File: src/rtl/somador_serial_if.sv
`default_nettype none
// ============================================================================
// Module      : somador_serial_if
// Description : Handshake/operand bundle for the bit-serial adder.
//               master side drives start, A, B, Cin (and Sub when built with
//               SOMADOR_SERIAL_SUB_EN); slave side drives busy, done, S,
//               Cout, Ovf.
// Ports       : start, A[WIDTH], B[WIDTH], Cin, Sub (optional) -> slave
//               busy, done, S[WIDTH], Cout, Ovf                 -> master
// Revision    : 1.0 - initial release
// ============================================================================
interface somador_serial_if #(
  parameter int WIDTH = 8
);
  logic             start;
  logic [WIDTH-1:0] A;
  logic [WIDTH-1:0] B;
  logic             Cin;
`ifdef SOMADOR_SERIAL_SUB_EN
  logic             Sub;
`endif
  logic             busy;
  logic             done;
  logic [WIDTH-1:0] S;
  logic             Cout;
  logic             Ovf;

  modport master (
`ifdef SOMADOR_SERIAL_SUB_EN
    output Sub,
`endif
    output start, A, B, Cin,
    input  busy, done, S, Cout, Ovf
  );

  modport slave (
`ifdef SOMADOR_SERIAL_SUB_EN
    input  Sub,
`endif
    input  start, A, B, Cin,
    output busy, done, S, Cout, Ovf
  );
endinterface
`default_nettype wire

File: src/rtl/somador_serial.sv
`default_nettype none
// ============================================================================
// Module      : somador_serial
// Description : Bit-serial WIDTH-bit adder. One 1-bit full adder cell is
//               stepped over WIDTH cycles, LSB first, with a registered carry.
//               start/busy/done handshake; S, Cout, Ovf held until the next
//               result is registered.
//               Optional macro SOMADOR_SERIAL_SUB_EN adds the Sub input
//               (A - B via ~B and carry-in forced to 1).
// Ports       : clk   - rising-edge clock
//               rst_n - asynchronous active-low reset
//               bus   - somador_serial_if.slave (start, A, B, Cin, [Sub],
//                       busy, done, S, Cout, Ovf)
// Parameters  : WIDTH - operand/result width, 2..32
// Revision    : 1.0 - initial release
// ============================================================================

// Single-bit full adder cell shared by all bit positions.
module somador_serial_fa (
  input  wire logic a,
  input  wire logic b,
  input  wire logic ci,
  output logic      s,
  output logic      co
);
  assign s  = a ^ b ^ ci;
  assign co = (a & b) | (a & ci) | (b & ci);
endmodule

module somador_serial #(
  parameter int WIDTH = 8
) (
  input  wire logic        clk,
  input  wire logic        rst_n,
  somador_serial_if.slave  bus
);
  localparam int               CNT_W    = (WIDTH > 1) ? $clog2(WIDTH) : 1;
  localparam logic [CNT_W-1:0] CNT_LAST = CNT_W'(WIDTH - 1);

  typedef enum logic [1:0] {
    IDLE = 2'd0,
    RUN  = 2'd1,
    DONE = 2'd2
  } state_t;

  state_t           state;
  logic [WIDTH-1:0] a_sr;
  logic [WIDTH-1:0] b_sr;
  logic [WIDTH-2:0] psum;    // sum bits produced so far, newest at the top
  logic             carry;
  logic [CNT_W-1:0] cnt;

  logic             fa_s;
  logic             fa_co;
  logic [WIDTH-1:0] sum_w;   // psum with this cycle's bit appended on top
  logic [WIDTH-1:0] b_load;
  logic             c_load;

  // Operand B and initial carry as loaded on an accepted start.
  always_comb begin
    b_load = bus.B;
    c_load = bus.Cin;
`ifdef SOMADOR_SERIAL_SUB_EN
    if (bus.Sub) begin
      b_load = ~bus.B;
      c_load = 1'b1;
    end
`endif
  end

  somador_serial_fa u_fa (
    .a  (a_sr[0]),
    .b  (b_sr[0]),
    .ci (carry),
    .s  (fa_s),
    .co (fa_co)
  );

  // After WIDTH-1 shifts bit 0 has reached psum[0], so on the last cycle
  // sum_w is the complete result in natural bit order.
  assign sum_w = {fa_s, psum};

  always_ff @(posedge clk or negedge rst_n) begin
    if (!rst_n) begin
      state    <= IDLE;
      a_sr     <= '0;
      b_sr     <= '0;
      psum     <= '0;
      carry    <= 1'b0;
      cnt      <= '0;
      bus.busy <= 1'b0;
      bus.done <= 1'b0;
      bus.S    <= '0;
      bus.Cout <= 1'b0;
      bus.Ovf  <= 1'b0;
    end else begin
      case (state)
        RUN: begin
          a_sr  <= a_sr >> 1;
          b_sr  <= b_sr >> 1;
          psum  <= sum_w[WIDTH-1:1];
          carry <= fa_co;
          cnt   <= cnt + 1'b1;
          if (cnt == CNT_LAST) begin
            bus.S    <= sum_w;
            bus.Cout <= fa_co;
            // carry FF holds the carry into the MSB during the last bit
            bus.Ovf  <= carry ^ fa_co;
            bus.busy <= 1'b0;
            bus.done <= 1'b1;
            state    <= DONE;
          end
        end

        default: begin  // IDLE and DONE both accept a new start
          bus.done <= 1'b0;
          if (bus.start) begin
            a_sr     <= bus.A;
            b_sr     <= b_load;
            carry    <= c_load;
            psum     <= '0;
            cnt      <= '0;
            bus.busy <= 1'b1;
            state    <= RUN;
          end else begin
            bus.busy <= 1'b0;
            state    <= IDLE;
          end
        end
      endcase
    end
  end
endmodule
`default_nettype wire

File: src/flat_wrapper.sv
// flat-port wrapper written by rule: the top's interface ports become plain ports
module somador_serial_flat 
#(
  parameter int WIDTH = 8
)
  (clk, rst_n, bus_start, bus_A, bus_B, bus_Cin, bus_busy, bus_done, bus_S, bus_Cout, bus_Ovf);
  somador_serial_if #(.WIDTH(WIDTH)) bus_i ();
  input  wire logic clk;
  input  wire logic rst_n;
  input wire logic [$bits(bus_i.start)-1:0] bus_start;
  input wire logic [$bits(bus_i.A)-1:0] bus_A;
  input wire logic [$bits(bus_i.B)-1:0] bus_B;
  input wire logic [$bits(bus_i.Cin)-1:0] bus_Cin;
  output wire logic [$bits(bus_i.busy)-1:0] bus_busy;
  output wire logic [$bits(bus_i.done)-1:0] bus_done;
  output wire logic [$bits(bus_i.S)-1:0] bus_S;
  output wire logic [$bits(bus_i.Cout)-1:0] bus_Cout;
  output wire logic [$bits(bus_i.Ovf)-1:0] bus_Ovf;
  assign bus_i.start = bus_start;
  assign bus_i.A = bus_A;
  assign bus_i.B = bus_B;
  assign bus_i.Cin = bus_Cin;
  assign bus_busy = bus_i.busy;
  assign bus_done = bus_i.done;
  assign bus_S = bus_i.S;
  assign bus_Cout = bus_i.Cout;
  assign bus_Ovf = bus_i.Ovf;
  somador_serial #(.WIDTH(WIDTH)) u_core (.clk(clk), .rst_n(rst_n), .bus(bus_i));
endmodule
File: config.mk
export PLATFORM = asap7
export DESIGN_NAME = somador_serial_flat
export DESIGN_NICKNAME = d
export VERILOG_FILES = /design/src/rtl/somador_serial_if.sv /design/src/rtl/somador_serial.sv /design/src/flat_wrapper.sv
export SDC_FILE = /design/constraint.sdc
export NUM_CORES = 1
export LEC_CHECK = 0
export ABC_AREA = 1
export BUFFER_PORTS_ARGS = -buffer_cell BUFx2_ASAP7_75t_R
export CORE_MARGIN = 0.75
export CORE_UTILIZATION = 35
export CORNER = WC
export DETAILED_ROUTE_END_ITERATION = 7
export PLACE_DENSITY = 0.64
export SKIP_CTS_REPAIR_TIMING = 1
export SLEW_MARGIN = 40
export SYNTH_ARGS = -nofsm -noshare
export SYNTH_HDL_FRONTEND = slang
export SYNTH_SLANG_ARGS = --single-unit
File: constraint.sdc
# times in ps, capacitances in fF
create_clock -name clk -period 350 [get_ports clk]
set_input_delay 35 -clock clk [delete_from_list [all_inputs] [get_ports clk]]
set_output_delay 35 -clock clk [all_outputs]
set_load 5 [all_outputs]
**Word level (Yosys, flattened, before mapping)**

Cells that the tools add are included.

- $add $sub $neg: 1
- Multipliers: 0
- Divide/modulo/power cells: 0
- $lt $le $gt $ge: 0
- Equal/unequal tests: 3
- Shift-type cells: 0
- Muxes and demuxes: 18
- Bitwise gates (word level): 8
- Reduce and logical (&&, ||, !) cells: 2

Operators with widths:

| kind | number |
|---|---|
| 8-bit two-way mux | 4 |
| 7-bit two-way mux | 2 |
| 1-bit two-way mux | 8 |
| 3-bit two-way mux | 2 |
| 2-bit two-way mux | 2 |
| 3-bit by 1-bit adder with 3-bit output (second input constant) | 1 |
| 1-bit bitwise AND | 3 |
| 3-bit equality test (second input constant) | 1 |
| 1-bit bitwise XOR | 3 |
| 2-bit by 1-bit equality test with 1-bit output (second input constant) | 1 |
| 2-bit by 1-bit inequality test with 1-bit output (second input constant) | 1 |
| 1-bit bitwise OR | 2 |
| 2-bit AND reduction | 1 |
| 2-bit nonzero test | 1 |

- Flip-flop bits (word level): 41
- Latch bits: 0
- Bits in writable memories: 0
- Bits in read-only memories: 0
- Input bits: 20
- Output and inout port bits: 12
- Word-level logic and storage cells: 43
- Memories: 0

**Longest topological paths before layout**

Gate-level depths: netlist (run 1).

- Word-level depth: 4
- Mapped depth: 7
- Gate-level depth less buffers: 5

**Modules after synthesis**

Synthesis (run 1) repeated with hierarchy kept, for this count alone.

- Cell total of the unflattened synthesis: 209
- Area, all modules: 33.038 µm²

Modules (own cells, without submodules):

| module | times used | cells each | area each (µm²) | seq. area each (µm²) |
|---|---|---|---|---|
| somador_serial | 1 | 206 | 32.688 | 14.784 |
| somador_serial_fa | 1 | 3 | 0.350 | 0.000 |

**Worst setup path before layout (run 1)**

OpenSTA, ideal clock, no wires.

- Path type: reg-to-reg
- Start: register u_core.state[0]
- End: register u_core.b_sr[0]
- Setup time: 36.2 ps
- Arrival time: 316.6 ps
- Required time: 313.8 ps
- Setup slack: -2.8 ps
- Cell stages (with the launch flop): 8
- Path buffers: 2
- Clock period less this slack: 352.8 ps
- Cells stage by stage: DFFASRHQNx1 BUFx6f INVx5 AOI21x1 INVx4 BUFx12f OAI21x1 NAND2x1

- Longest elaborated chain between the ends: 2
- Elaborated cells on any way between the ends: 3
- Those cells by class: 1 x eq/ne; 1 x mux; 1 x reduce/logical

Ends and longest elaborated chain:

| item | RTL line | source |
|---|---|---|
| from (decl) | somador_serial.sv:46 | `state_t state;` |
| from (signal assigned) | somador_serial.sv:85 | `state <= IDLE;` |
| from (signal assigned) | somador_serial.sv:111 | `state <= DONE;` |
| from (signal assigned) | somador_serial.sv:124 | `state <= RUN;` |
| 2-bit by 1-bit equality test with 1-bit output (*) | somador_serial.sv:97 | `case (state)` |
| 8-bit two-way mux or 2-bit nonzero test (tied branches) | -- |  |
| to (signal assigned) | somador_serial.sv:100 | `b_sr <= b_sr >> 1;` |
| to (signal assigned) | somador_serial.sv:119 | `b_sr <= b_load;` |
| to (decl) | somador_serial.sv:48 | `logic [WIDTH-1:0] b_sr;` |

Mark *: on every way between the ends. The rest lies on a longest branch, timed or not.
A chain may end at the register's enable or synchronous reset.

**Worst setup path in the final report (run 1)**

- Start: register u_core.state[0]
- End: register u_core.carry

- Longest elaborated chain between the ends: 2
- Elaborated cells on any way between the ends: 3
- Those cells by class: 1 x eq/ne; 1 x mux; 1 x reduce/logical

Ends and longest elaborated chain:

| item | RTL line | source |
|---|---|---|
| 2-bit by 1-bit equality test with 1-bit output (*) | somador_serial.sv:97 |  |
| 1-bit two-way mux or 2-bit nonzero test (tied branches) | -- |  |
| to (signal assigned) | somador_serial.sv:102 | `carry <= fa_co;` |
| to (signal assigned) | somador_serial.sv:120 | `carry <= c_load;` |
| to (decl) | somador_serial.sv:50 | `logic carry;` |

Marked as above.

==> results of run 1 <==
through the flow:
stage	utilization [%]	hold slack, ps
CTS	42.9	-31.6
finish	45.6	1.05
global placement	42.0	67.8
floorplan	-	6.75
global route	45.6	0.801
detailed placement	42.0	69.0
cell type report:
class | count | area, um^2
clock buffers | 7 | 0.744
clock inverters | 1 | 0.0729
fillers | 514 | 52.2
inverters | 56 | 2.65
multi-input cells | 132 | 15.5
flip-flops and latches | 39 | 14.8
well taps | 72 | 2.10
tie cells | 39 | 1.71
repair buffers | 77 | 6.27
registers in the layout, indices dropped and copies added, names as in the netlist:
signal	cells
u_core.a_sr	8
u_core.b_sr	8
u_core.bus.S	8
u_core.psum	7
u_core.cnt	3
u_core.bus.Cout	1
u_core.bus.Ovf	1
u_core.bus.done	1
u_core.carry	1
u_core.state	1
worst min-delay path, stage by stage:
cell	delay [ps]
BUFx2_ASAP7_75t_R	23
INVx1_ASAP7_75t_R	14
AOI21x1_ASAP7_75t_R	14
OAI21x1_ASAP7_75t_R	17
NAND2x1_ASAP7_75t_R	13
worst max path at each step:
stage,startpoint,cells past startpoint,slack (ps),endpoint
CTS,u_core.state[0],3,-44,bus_busy
detailed placement,u_core.state[0],4,18,u_core.carry
global route,u_core.state[0],3,0.7,bus_busy
floorplan,u_core.state[0],7,0.3,u_core.b_sr[0]
global placement,u_core.state[0],4,19,u_core.carry
finish,u_core.state[0],4,12,u_core.carry
cells in the mapped netlist, drive strengths merged:
cell       count
NAND2         47
NOR3          16
AO22           7
OAI21         25
TIEHI          1
OA21           1
NOR2           3
BUF           14
INV           56
XOR2           1
AOI21         17
NAND3         10
DFFASRHQN     39
XNOR2          1
FA             1
OAI22          3
where the power goes:
| part | total (uW) | internal, uW | switching, uW |
|---|---|---|---|
| Combinational | 320 | 124 | 196 |
| Clock | 64.4 | 29.4 | 35.0 |
| Sequential | 185 | 159 | 26.6 |
kinds of logic (layout without fill, tap and decap cells):
family / count (synthesis) / in the layout / share of synthesized area, %
adder cells (fa/ha/maj): 1 / 1 / 0.596
buffers and inverters: 70 / 141 / 11.5
AO/OA/AOI/OAI: 53 / 53 / 18.6
flip-flops: 39 / 39 / 43.2
XOR/XNOR: 2 / 2 / 0.937
AND/OR/NAND/NOR: 76 / 76 / 25.1
other: 1 / 39 / 0.128
metal layers:
layer | share of wire, % | vias up | GRT usage, %
M7 | 0 | - | 0
M6 | 0 | 0 | 0
M5 | 3.3 | 0 | 1.86
M4 | 5.2 | 29 | 1.31
M3 | 52 | 72 | 12.3
M2 | 39 | 1245 | 12.7
M1 | - | 918 | -
==> impl_summary.md, run 1 <==
Run status
The flow ran to the end, and the final reports show no timing, DRC or antenna violations.

Worst setup path
For the worst setup path, the data arrival time is 392 ps. The critical path is of the flip-flop to flip-flop type. The end of the worst register-to-register path is u_core.carry. The logic depth of the worst register-to-register path is 4. The library cell contributing the largest single delay on the critical path is DFFASRHQNx1_ASAP7_75t_R. Setup slack on the worst reg-to-reg path comes out at 12 ps. The type of element launching the critical path is a flip-flop.

The critical register-to-register path startpoint is u_core.state[0]. Grouping stages by cell kind, the critical path spends the most delay in flip-flops. The critical path goes through BUFx2 > NOR3x1 > OAI21x1 > NAND2x1.

Of all nets on the critical path, the largest fanout is 15. The worst path required time is 404 ps. The category of the worst setup path capture point is a flip-flop. The biggest cell delay along the critical path is 135 ps. The number of buffer and inverter instances along the worst setup path is 1.

Min path
The tightest min-delay check is of the input port to flip-flop type. The sink of the worst hold path is u_core.b_sr[0]. The worst hold path was traced through 5 stages. The critical hold path startpoint is bus_B[0].

GRT
Entering global routing, the biggest net connects 25 pins. The global router's overall resource usage is 5.81%. The overflow left after global routing is 0. The wire length of the first global-routing pass is 946 um. The number of global-route vias before repair is 2,130.

Route
The routed wire length is 578 um. The detailed-route via count is 2,264. The detail-routed via count per cell is 5.35.

After the first detailed-routing iteration, the DRC count stood at 20. After detailed routing, the number of remaining DRC violations is 0. Detailed routing placed a total of 30 um of wire on M4. Dividing the detail-routed wire length by the instance count gives 1.37 um. Detailed routing placed a total of 301 um of wire on M3. The post-detailed-route count of antenna-violating nets is 0. The first-pass iteration count of the detailed router is 2. After detailed routing, the wire length on M2 is 228 um.

Cells and area
After the last flow step, the layout net total stands at 371. The antenna cell count is 0. Compared with the post-synthesis result, the final layout area differs by 27.9%. In the final layout, the share of cells above drive strength 1 is 26.5%. The most common cell after layout, fill and taps aside is BUFx2_ASAP7_75t_R.

Once layout is complete, the cells apart from fillers number 423. In the layout the commonest cells are BUFx2_ASAP7_75t_R (73), INVx1_ASAP7_75t_R (52), NAND2x1_ASAP7_75t_R (46). The finished cells cover 43.8 um^2.

Die
The initial utilization of the core area, before any placement, comes to 35.7%. 32 I/O pins were placed. The core box area is 96.1 um^2.

From left edge to right edge, the die measures 11.4 um. The die covers 130 um^2. The number of standard-cell rows in the floorplan is 36. The die is 11.4 um tall.

Logic synthesis
Of the synthesized area, sequential elements account for 43.2%. The number of warnings printed during yosys synthesis is 1. In this run the cell area of the synthesized design comes to 34.2 um^2. Synthesis inferred 39 register bits. After technology mapping, the gate count stands at 242.

Averaged over all synthesized cells, the footprint is 0.142 um^2. The share of synthesized area in the top cell type comes to 43.2%. Summed over all instances, the cell type with the most area after synthesis is DFFASRHQNx1_ASAP7_75t_R.

Sorting the synthesized cells by area gives the leading types as DFFASRHQNx1_ASAP7_75t_R (43%), NAND2x1_ASAP7_75t_R (12%), OAI21x1_ASAP7_75t_R (8.5%). The distinct cell type count of the synthesized netlist is 23.

Placed design
The worst setup slack after placement is 17.5 ps. The routability-driven placement congestion ratio is 0.516. The placed instance area is 40.4 um^2.

The post-detailed-placement half-perimeter wirelength is 405 um. The number of placed instances, taps included, is 383. The number of buffer cells added on primary ports is 31.

Timing
Setup total negative slack on the finished layout was measured at 0 ps. At the pin with the least slew margin, the transition time is 154 ps. The number of hold violations in the final report is 0. The worst pin sits at a relative slew slack of 51.8%.

Setup repair after global routing left no endpoint under its margin. The fmax is 2.96 GHz. On the final layout, the worst clock skew is 7.69 ps.

Setup slack on the critical path of the routed design comes to 11.6 ps. After layout, the minimum clock period comes to 338 ps. The number of pins with negative max-slew slack in the final report was 0. The number of setup violations in the final report is 0.

The final critical-path share of the clock period is 96.7%.

Clock network
Buffers inserted during clock tree synthesis total 5. The clock drives 39 sinks. After clock tree synthesis, the clock-pin slew on the worst setup and hold paths is 59 ps. No sink is reached through more buffers than the 2 on the longest clock path. The CTS tree is built. The H-tree was split into 2 levels. The clock latency at the later pin of the worst-skew pair is 80 ps. The root buffer cell chosen for the clock tree is BUFx2_ASAP7_75t_R.

Pwr
The power density over the cells is 13,000 nW/um^2. The analysis attributes to cell leakage a power of 0.392 uW. The largest vdd supply drop is 0.00345 V. The total power is 570 uW.

Run
The max capacitance violation total is 0.
No activity file was read; power rests on OpenSTA's default activity.
==> run 2: changes to the inputs <==
Settings changed: CTS_BUF_LIST set to BUFx16f_ASAP7_75t_R.
==> run 2 against run 1 <==
Cell count down 7.6%. Largest power group unchanged. Sequential power about the same. Largest cell class unchanged. Critical endpoint is now bus_busy. First-iteration DRC count unchanged.
==> impl_summary.md, run 2 (synthesized netlist as in run 1, its figures left out) <==
Run status
The run finished with clean final reports.

Die
The number of standard-cell rows in the floorplan is 36. The overall die height is 11.4 um. The die covers 130 um^2. The initial cell density of the core is 35.7%. The x dimension of the die is 11.4 um.

The floorplan step defined a core boundary enclosing 96.1 um^2. In this run the count of I/O pins placed on the die edge is 32.

Run
The tool flagged a number of max-cap violations equal to 0.

GRT
The first global-routing pass estimated 951 um of wire. The global router's overall resource usage is 5.87%. Entering global routing, the biggest net connects 25 pins. The number of global-route vias before repair is 2,135. The overflow left after global routing is 0.

Cells and area
From synthesis to final layout, the design area changed by 23.2%. After routing the design area is 42.2 um^2. The library cells used most frequently in the layout, excluding fill and tap cells, are INVx1_ASAP7_75t_R (52), NAND2x1_ASAP7_75t_R (46), DFFASRHQNx1_ASAP7_75t_R (39), TIEHIx1_ASAP7_75t_R (39), BUFx2_ASAP7_75t_R (37). The total area of multi-input combinational cells is 15.5 um^2. The largest registers in the layout are u_core.a_sr x8, u_core.b_sr x8, u_core.bus.S x8.

The share of cells above drive strength 1 is 19.1%. The sequential cells in the finished layout cover a total of 14.8 um^2. The repair_antennas step left the layout with diodes totalling 0. In the final design database the tool counted 339 nets. The most common cell after layout, fill and taps aside is INVx1_ASAP7_75t_R.

The fill cell total of the finished layout is 515.

Placed design
Summing all placed instances gives a cell area of 40.4 um^2. The routability-driven placement congestion ratio is 0.516. The post-detailed-placement half-perimeter wirelength is 405 um. The number of buffer cells added on primary ports is 31.

Worst setup path
The family with the most delay on the worst path is buffers and inverters. The largest individual stage delay along the critical path comes from the cell DFFASRHQNx1_ASAP7_75t_R. The number of buffer and inverter instances along the worst setup path is 3. The worst setup path is captured at an output pin.

The arrival time at the worst endpoint is 302 ps. The biggest fanout along the worst timing path is 9. The worst path required time is 315 ps. The setup slack of the most critical reg-to-reg path is 17 ps. The biggest cell delay along the critical path is 121 ps. The type of element launching the critical path is a flip-flop.

The critical path goes through INVx8 > BUFx3 > BUFx2. The class of the most critical setup path is flip-flop to output pin.

Timing
After layout, the minimum clock period comes to 337 ps. The number of pins with negative max-slew slack in the final report is 0. Setup repair after global routing left no endpoint under its margin.

The number of setup violations in the final report is 0. The number of hold violations in the final report was 0. The max-slew headroom at the worst pin is 50.6%. The slew of the pin with the lowest slew margin is 158 ps. The final critical-path share of the clock period is 96.3%. The worst hold slack is 7.80 ps.

The fmax is 2.97 GHz. The clock skew after layout is 2.82 ps.

Min path
The path class of the lowest-slack min-delay path is input port to flip-flop.

Pwr
The total power is 611 uW. The analysis attributes to cell leakage a power of 0.374 uW. The largest vdd supply drop is 0.00372 V. Dividing total power by cell area gives a power density of 14,500 nW/um^2.

Clock network
The number of H-tree branching levels is 2. Clock tree synthesis found a total of 39 sinks. The later pin in the worst-skew pair is clocked with a latency of 55 ps. Clock-pin slew was measured on the worst setup and hold paths at 16 ps. The tree is rooted in a BUFx16f_ASAP7_75t_R. TritonCTS built the clock tree. The clock tree buffer depth is 2. Counting the buffers created by CTS gives 5.

Route
The first-pass iteration count of the detailed router is 3. The routed length on M3 is 297 um. The number of DRC violations after detailed-routing iteration 0 is 20. The detail-routed via count per cell is 5.40. After detailed routing, the average wire length per cell comes to 1.44 um. The post-detailed-route count of antenna-violating nets is 0.

The routed wire length is 563 um. The detailed-route via count is 2,113. For this run, design rule violations remaining after detail routing come to 0. The M4 wire length is 30 um. For this block, wires on M2 add up to 213 um.
==> run 2: cell count changes in the layout (fill, tap and decap cells not counted), sizes merged <==
cell / change
INV: +2
BUF: -34
==> run 2: tightest hold or removal path: stages <==
cell                 delay, ps
BUFx2_ASAP7_75t_R           23
INVx1_ASAP7_75t_R           13
OAI22x1_ASAP7_75t_R         13
==> run 2: final cells by class <==
class	count	area share (%)
Clock inverter	3	0.449
Inverter	56	6.29
Multi-Input combinational cell	132	36.7
Sequential cell	39	35.1
Tie cell	39	4.04
Clock buffer	5	3.80
Tap cell	72	4.98
Timing Repair Buffer	45	8.68
==> run 2: layer usage <==
metal  track usage (%)  share of wire [%]
M7                   0                  0
M6                   0                  0
M5                2.25                3.9
M4                1.21                5.3
M3                12.5                 53
M2                12.5                 38
==> run 2: worst paths after layout <==
| check | from | endpoint | cells past startpoint |
|---|---|---|---|
| min | bus_A[7] | u_core.a_sr[7] | 3 |
| max | u_core.state[0] | bus_busy | 3 |
| min in group asynchronous | rst_n | u_core.a_sr[3] | 1 |
| max reg2reg | u_core.state[0] | u_core.a_sr[5] | 4 |
| max in group asynchronous | rst_n | u_core.psum[2] | 2 |
| min reg2reg | u_core.b_sr[7] | u_core.b_sr[7] | 1 |
==> run 2: stage by stage <==
| step | worst slack [ps] | setup TNS, ps | cells | util, % |
|---|---|---|---|---|
| 6_report | 13.0 | 0 | 391 | 43.9 |
| 5_1_grt | 3.97 | 0 | 391 | 43.9 |
| 4_1_cts | -4.93 | -4.93 | 391 | 43.9 |
| 3_5_place_dp | 17.5 | 0 | 383 | 42.0 |
| 3_3_place_gp | 19.1 | 0 | 383 | 42.0 |
| 2_1_floorplan | 0.274 | 0 | 280 | - |
==> run 2: report_power, final <==
part	internal [uW]	total [uW]	switching, uW
combinational	110	302	191
clock	79.0	122	42.9
sequential	160	187	27.1
==> run 3: changes to the inputs <==
Settings changed: HOLD_SLACK_MARGIN set to 10.0, REMOVE_ABC_BUFFERS set to 1.
==> run 3 against run 2 <==
Non-clock buffer count up 4. Critical path depth grew 1. Die area stayed put. Combinational power about the same.
==> impl_summary.md, run 3 (synthesized netlist as in run 1, its figures left out) <==
Worst setup path
The number of buffer and inverter instances along the worst setup path is 4. The kind of cell with the highest combined delay along the critical path is buffers and inverters. The slowest stage of the critical path belongs to the cell DFFASRHQNx1_ASAP7_75t_R. The critical path goes through BUFx6f > INVx2 > BUFx6f > BUFx4f.

The worst setup path is of the flip-flop to output pin kind. By instance count, the cell type seen most on the critical path is BUFx6f_ASAP7_75t_R. In this run the critical register-to-register path is launched from u_core.bus.done.

The arrival time at the worst endpoint is 309 ps. The worst setup path is launched from a flip-flop. The category of the worst setup path capture point is an output pin.

The start point of the critical path is u_core.bus.done. The biggest fanout along the worst timing path is 11. The largest single stage delay on the critical path is 108 ps. Data on the critical path is required at its endpoint by 315 ps.

Route
The detailed-route via count is 2,201. The DRC violation count after routing is 0. The detail-routed via count per cell is 5.57. Dividing the detail-routed wire length by the instance count gives 1.40 um. The first-pass iteration count of the detailed router is 2. The routed wire length is 553 um. The post-detailed-route count of antenna-violating nets is 0.

The number of DRC violations after detailed-routing iteration 0 is 51.

Die
The floorplan step set the die width to 11.4 um. The die is 11.4 um tall. The initial utilization of the core area, before any placement, comes to 35.7%. The core box area is 96.1 um^2. The count of boundary I/O pins is 32. The number of standard-cell rows in the floorplan is 36. The floorplan step defined a die boundary enclosing 130 um^2.

Cells and area
The antenna cell count is 0. Summing all non-filler instances in the final layout gives an area of 42.5 um^2. The most common cell after layout, fill and taps aside is INVx1_ASAP7_75t_R. The signed area change from the synthesized netlist to the final layout is 24.0%. The largest registers in the layout are u_core.a_sr x8, u_core.b_sr x8, u_core.bus.S x8.

The top cell types in the final layout, fill and taps aside, are INVx1_ASAP7_75t_R (53), NAND2x1_ASAP7_75t_R (46), BUFx2_ASAP7_75t_R (39), DFFASRHQNx1_ASAP7_75t_R (39), TIEHIx1_ASAP7_75t_R (39). The layout net count is 343. The post-route netlist has 19.8% of its cells at a drive strength greater than 1.

Timing
The fmax is 2.91 GHz. The number of pins with negative max-slew slack in the final report is 0. The number of setup violations in the final report is 0. The number of hold violations in the final report is 0. On the final layout, the worst hold slack is 15.2 ps.

The slew of the pin with the lowest slew margin is 157 ps. The routed design could run at a clock period as short as 344 ps. The clock arrives with 2.87 ps of skew. The final-layout setup total negative slack is 0 ps.

Headroom to the max-slew limit came out at 50.8%. The final critical-path share of the clock period is 98.2%.

GRT
The first global-routing pass estimated 941 um of wire. For this run the aggregate overflow at the end of global routing stands at 0. The number of global-route vias before repair came to 2,114. Entering global routing, the biggest net connects 25 pins. The global router's overall resource usage is 5.71%.

Clock network
The clock tree buffer depth is 2. TritonCTS built the clock tree. The clock latency at the later pin of the worst-skew pair is 55 ps. The post-CTS clock slew at the launch and capture registers of the worst setup and hold paths is 15 ps. The number of H-tree branching levels is 2. The number of sinks on the clock net is 39. The tree is rooted in a BUFx16f_ASAP7_75t_R. TritonCTS created 5 clock buffers.

Pwr
In this run, flip-flops and latches consume 30.9% of the power. The total power is 607 uW. The net load switching power is 258 uW. The static leakage power is 0.379 uW. The combinational share of power is 49.5%. Power spread over the standard cell area amounts to 14,300 nW/um^2. The largest vdd supply drop is 0.00401 V. Net switching is 42.5% of the power. The clock network is responsible for 19.6% of the overall power.

The internal power is 349 uW.

Placed design
Port buffering added 31 buffers. The post-detailed-placement half-perimeter wirelength is 396 um. Routability-driven placement finished with a final weighted congestion of 0.533.

The placed instance area is 40.0 um^2.

Min path
The min-delay analysis places its worst path in the category input port to asynchronous set/reset pin.

Run
The max capacitance violation total is 0.

Run status
The run finished with clean final reports.
run 3: per-stage QoR:
| step | setup slack, ps | cells | util, % |
|---|---|---|---|
| 6_report | 6.32 | 395 | 44.2 |
| 2_1_floorplan | -302 | 266 | - |
| 3_5_place_dp | -7.69 | 380 | 41.6 |
| 5_1_grt | -4.21 | 395 | 44.2 |
| 4_1_cts | -44.0 | 388 | 43.5 |
| 3_3_place_gp | -1.51 | 380 | 41.6 |
run 3: final cells by class:
| type | instances | area (um^2) |
|---|---|---|
| clock buffer | 5 | 1.60 |
| clock inverter | 3 | 0.160 |
| fill | 507 | 53.6 |
| inverter | 56 | 2.61 |
| multi-input combinational | 132 | 15.5 |
| sequential | 39 | 14.8 |
| tap | 72 | 2.10 |
| tie | 39 | 1.71 |
| timing repair buffer | 49 | 4.01 |
run 3: path summary, 6_finish.rpt:
path	to	slack [ps]	cells past startpoint
worst min register to register	u_core.a_sr[7]	88	1
worst min-delay path	u_core.bus.S[5]	15	2
worst max-delay path	bus_done	6	4
worst max register to register	u_core.a_sr[0]	8	5
min in group clk	u_core.b_sr[7]	35	4
max in group asynchronous	u_core.b_sr[6]	221	3
run 3: worst reg2reg max path: stages, from the launching register on:
cell,delay (ps)
DFFASRHQNx1_ASAP7_75t_R,108
BUFx2_ASAP7_75t_R,45
AOI21x1_ASAP7_75t_R,31
BUFx5_ASAP7_75t_R,72
NAND2x1_ASAP7_75t_R,29
NAND2x1_ASAP7_75t_R,24
run 3: layer usage:
layer	GRT usage, %	vias to the layer above	wire [um]
M1	-	862	-
M7	0	-	0
M4	1.31	27	28
M6	0	0	0
M5	1.82	0	21
M2	12.8	1227	219
M3	11.9	85	284
run 3: power groups by stage:
stage                     clock network [uW]  logic (uW)  registers [uW]
final                                    119         301             188
after global placement                     0         293             189
after detailed placement                   0         296             190
after global routing                     124         318             191
after CTS                                121         296             188
after floorplan                            0         236             198
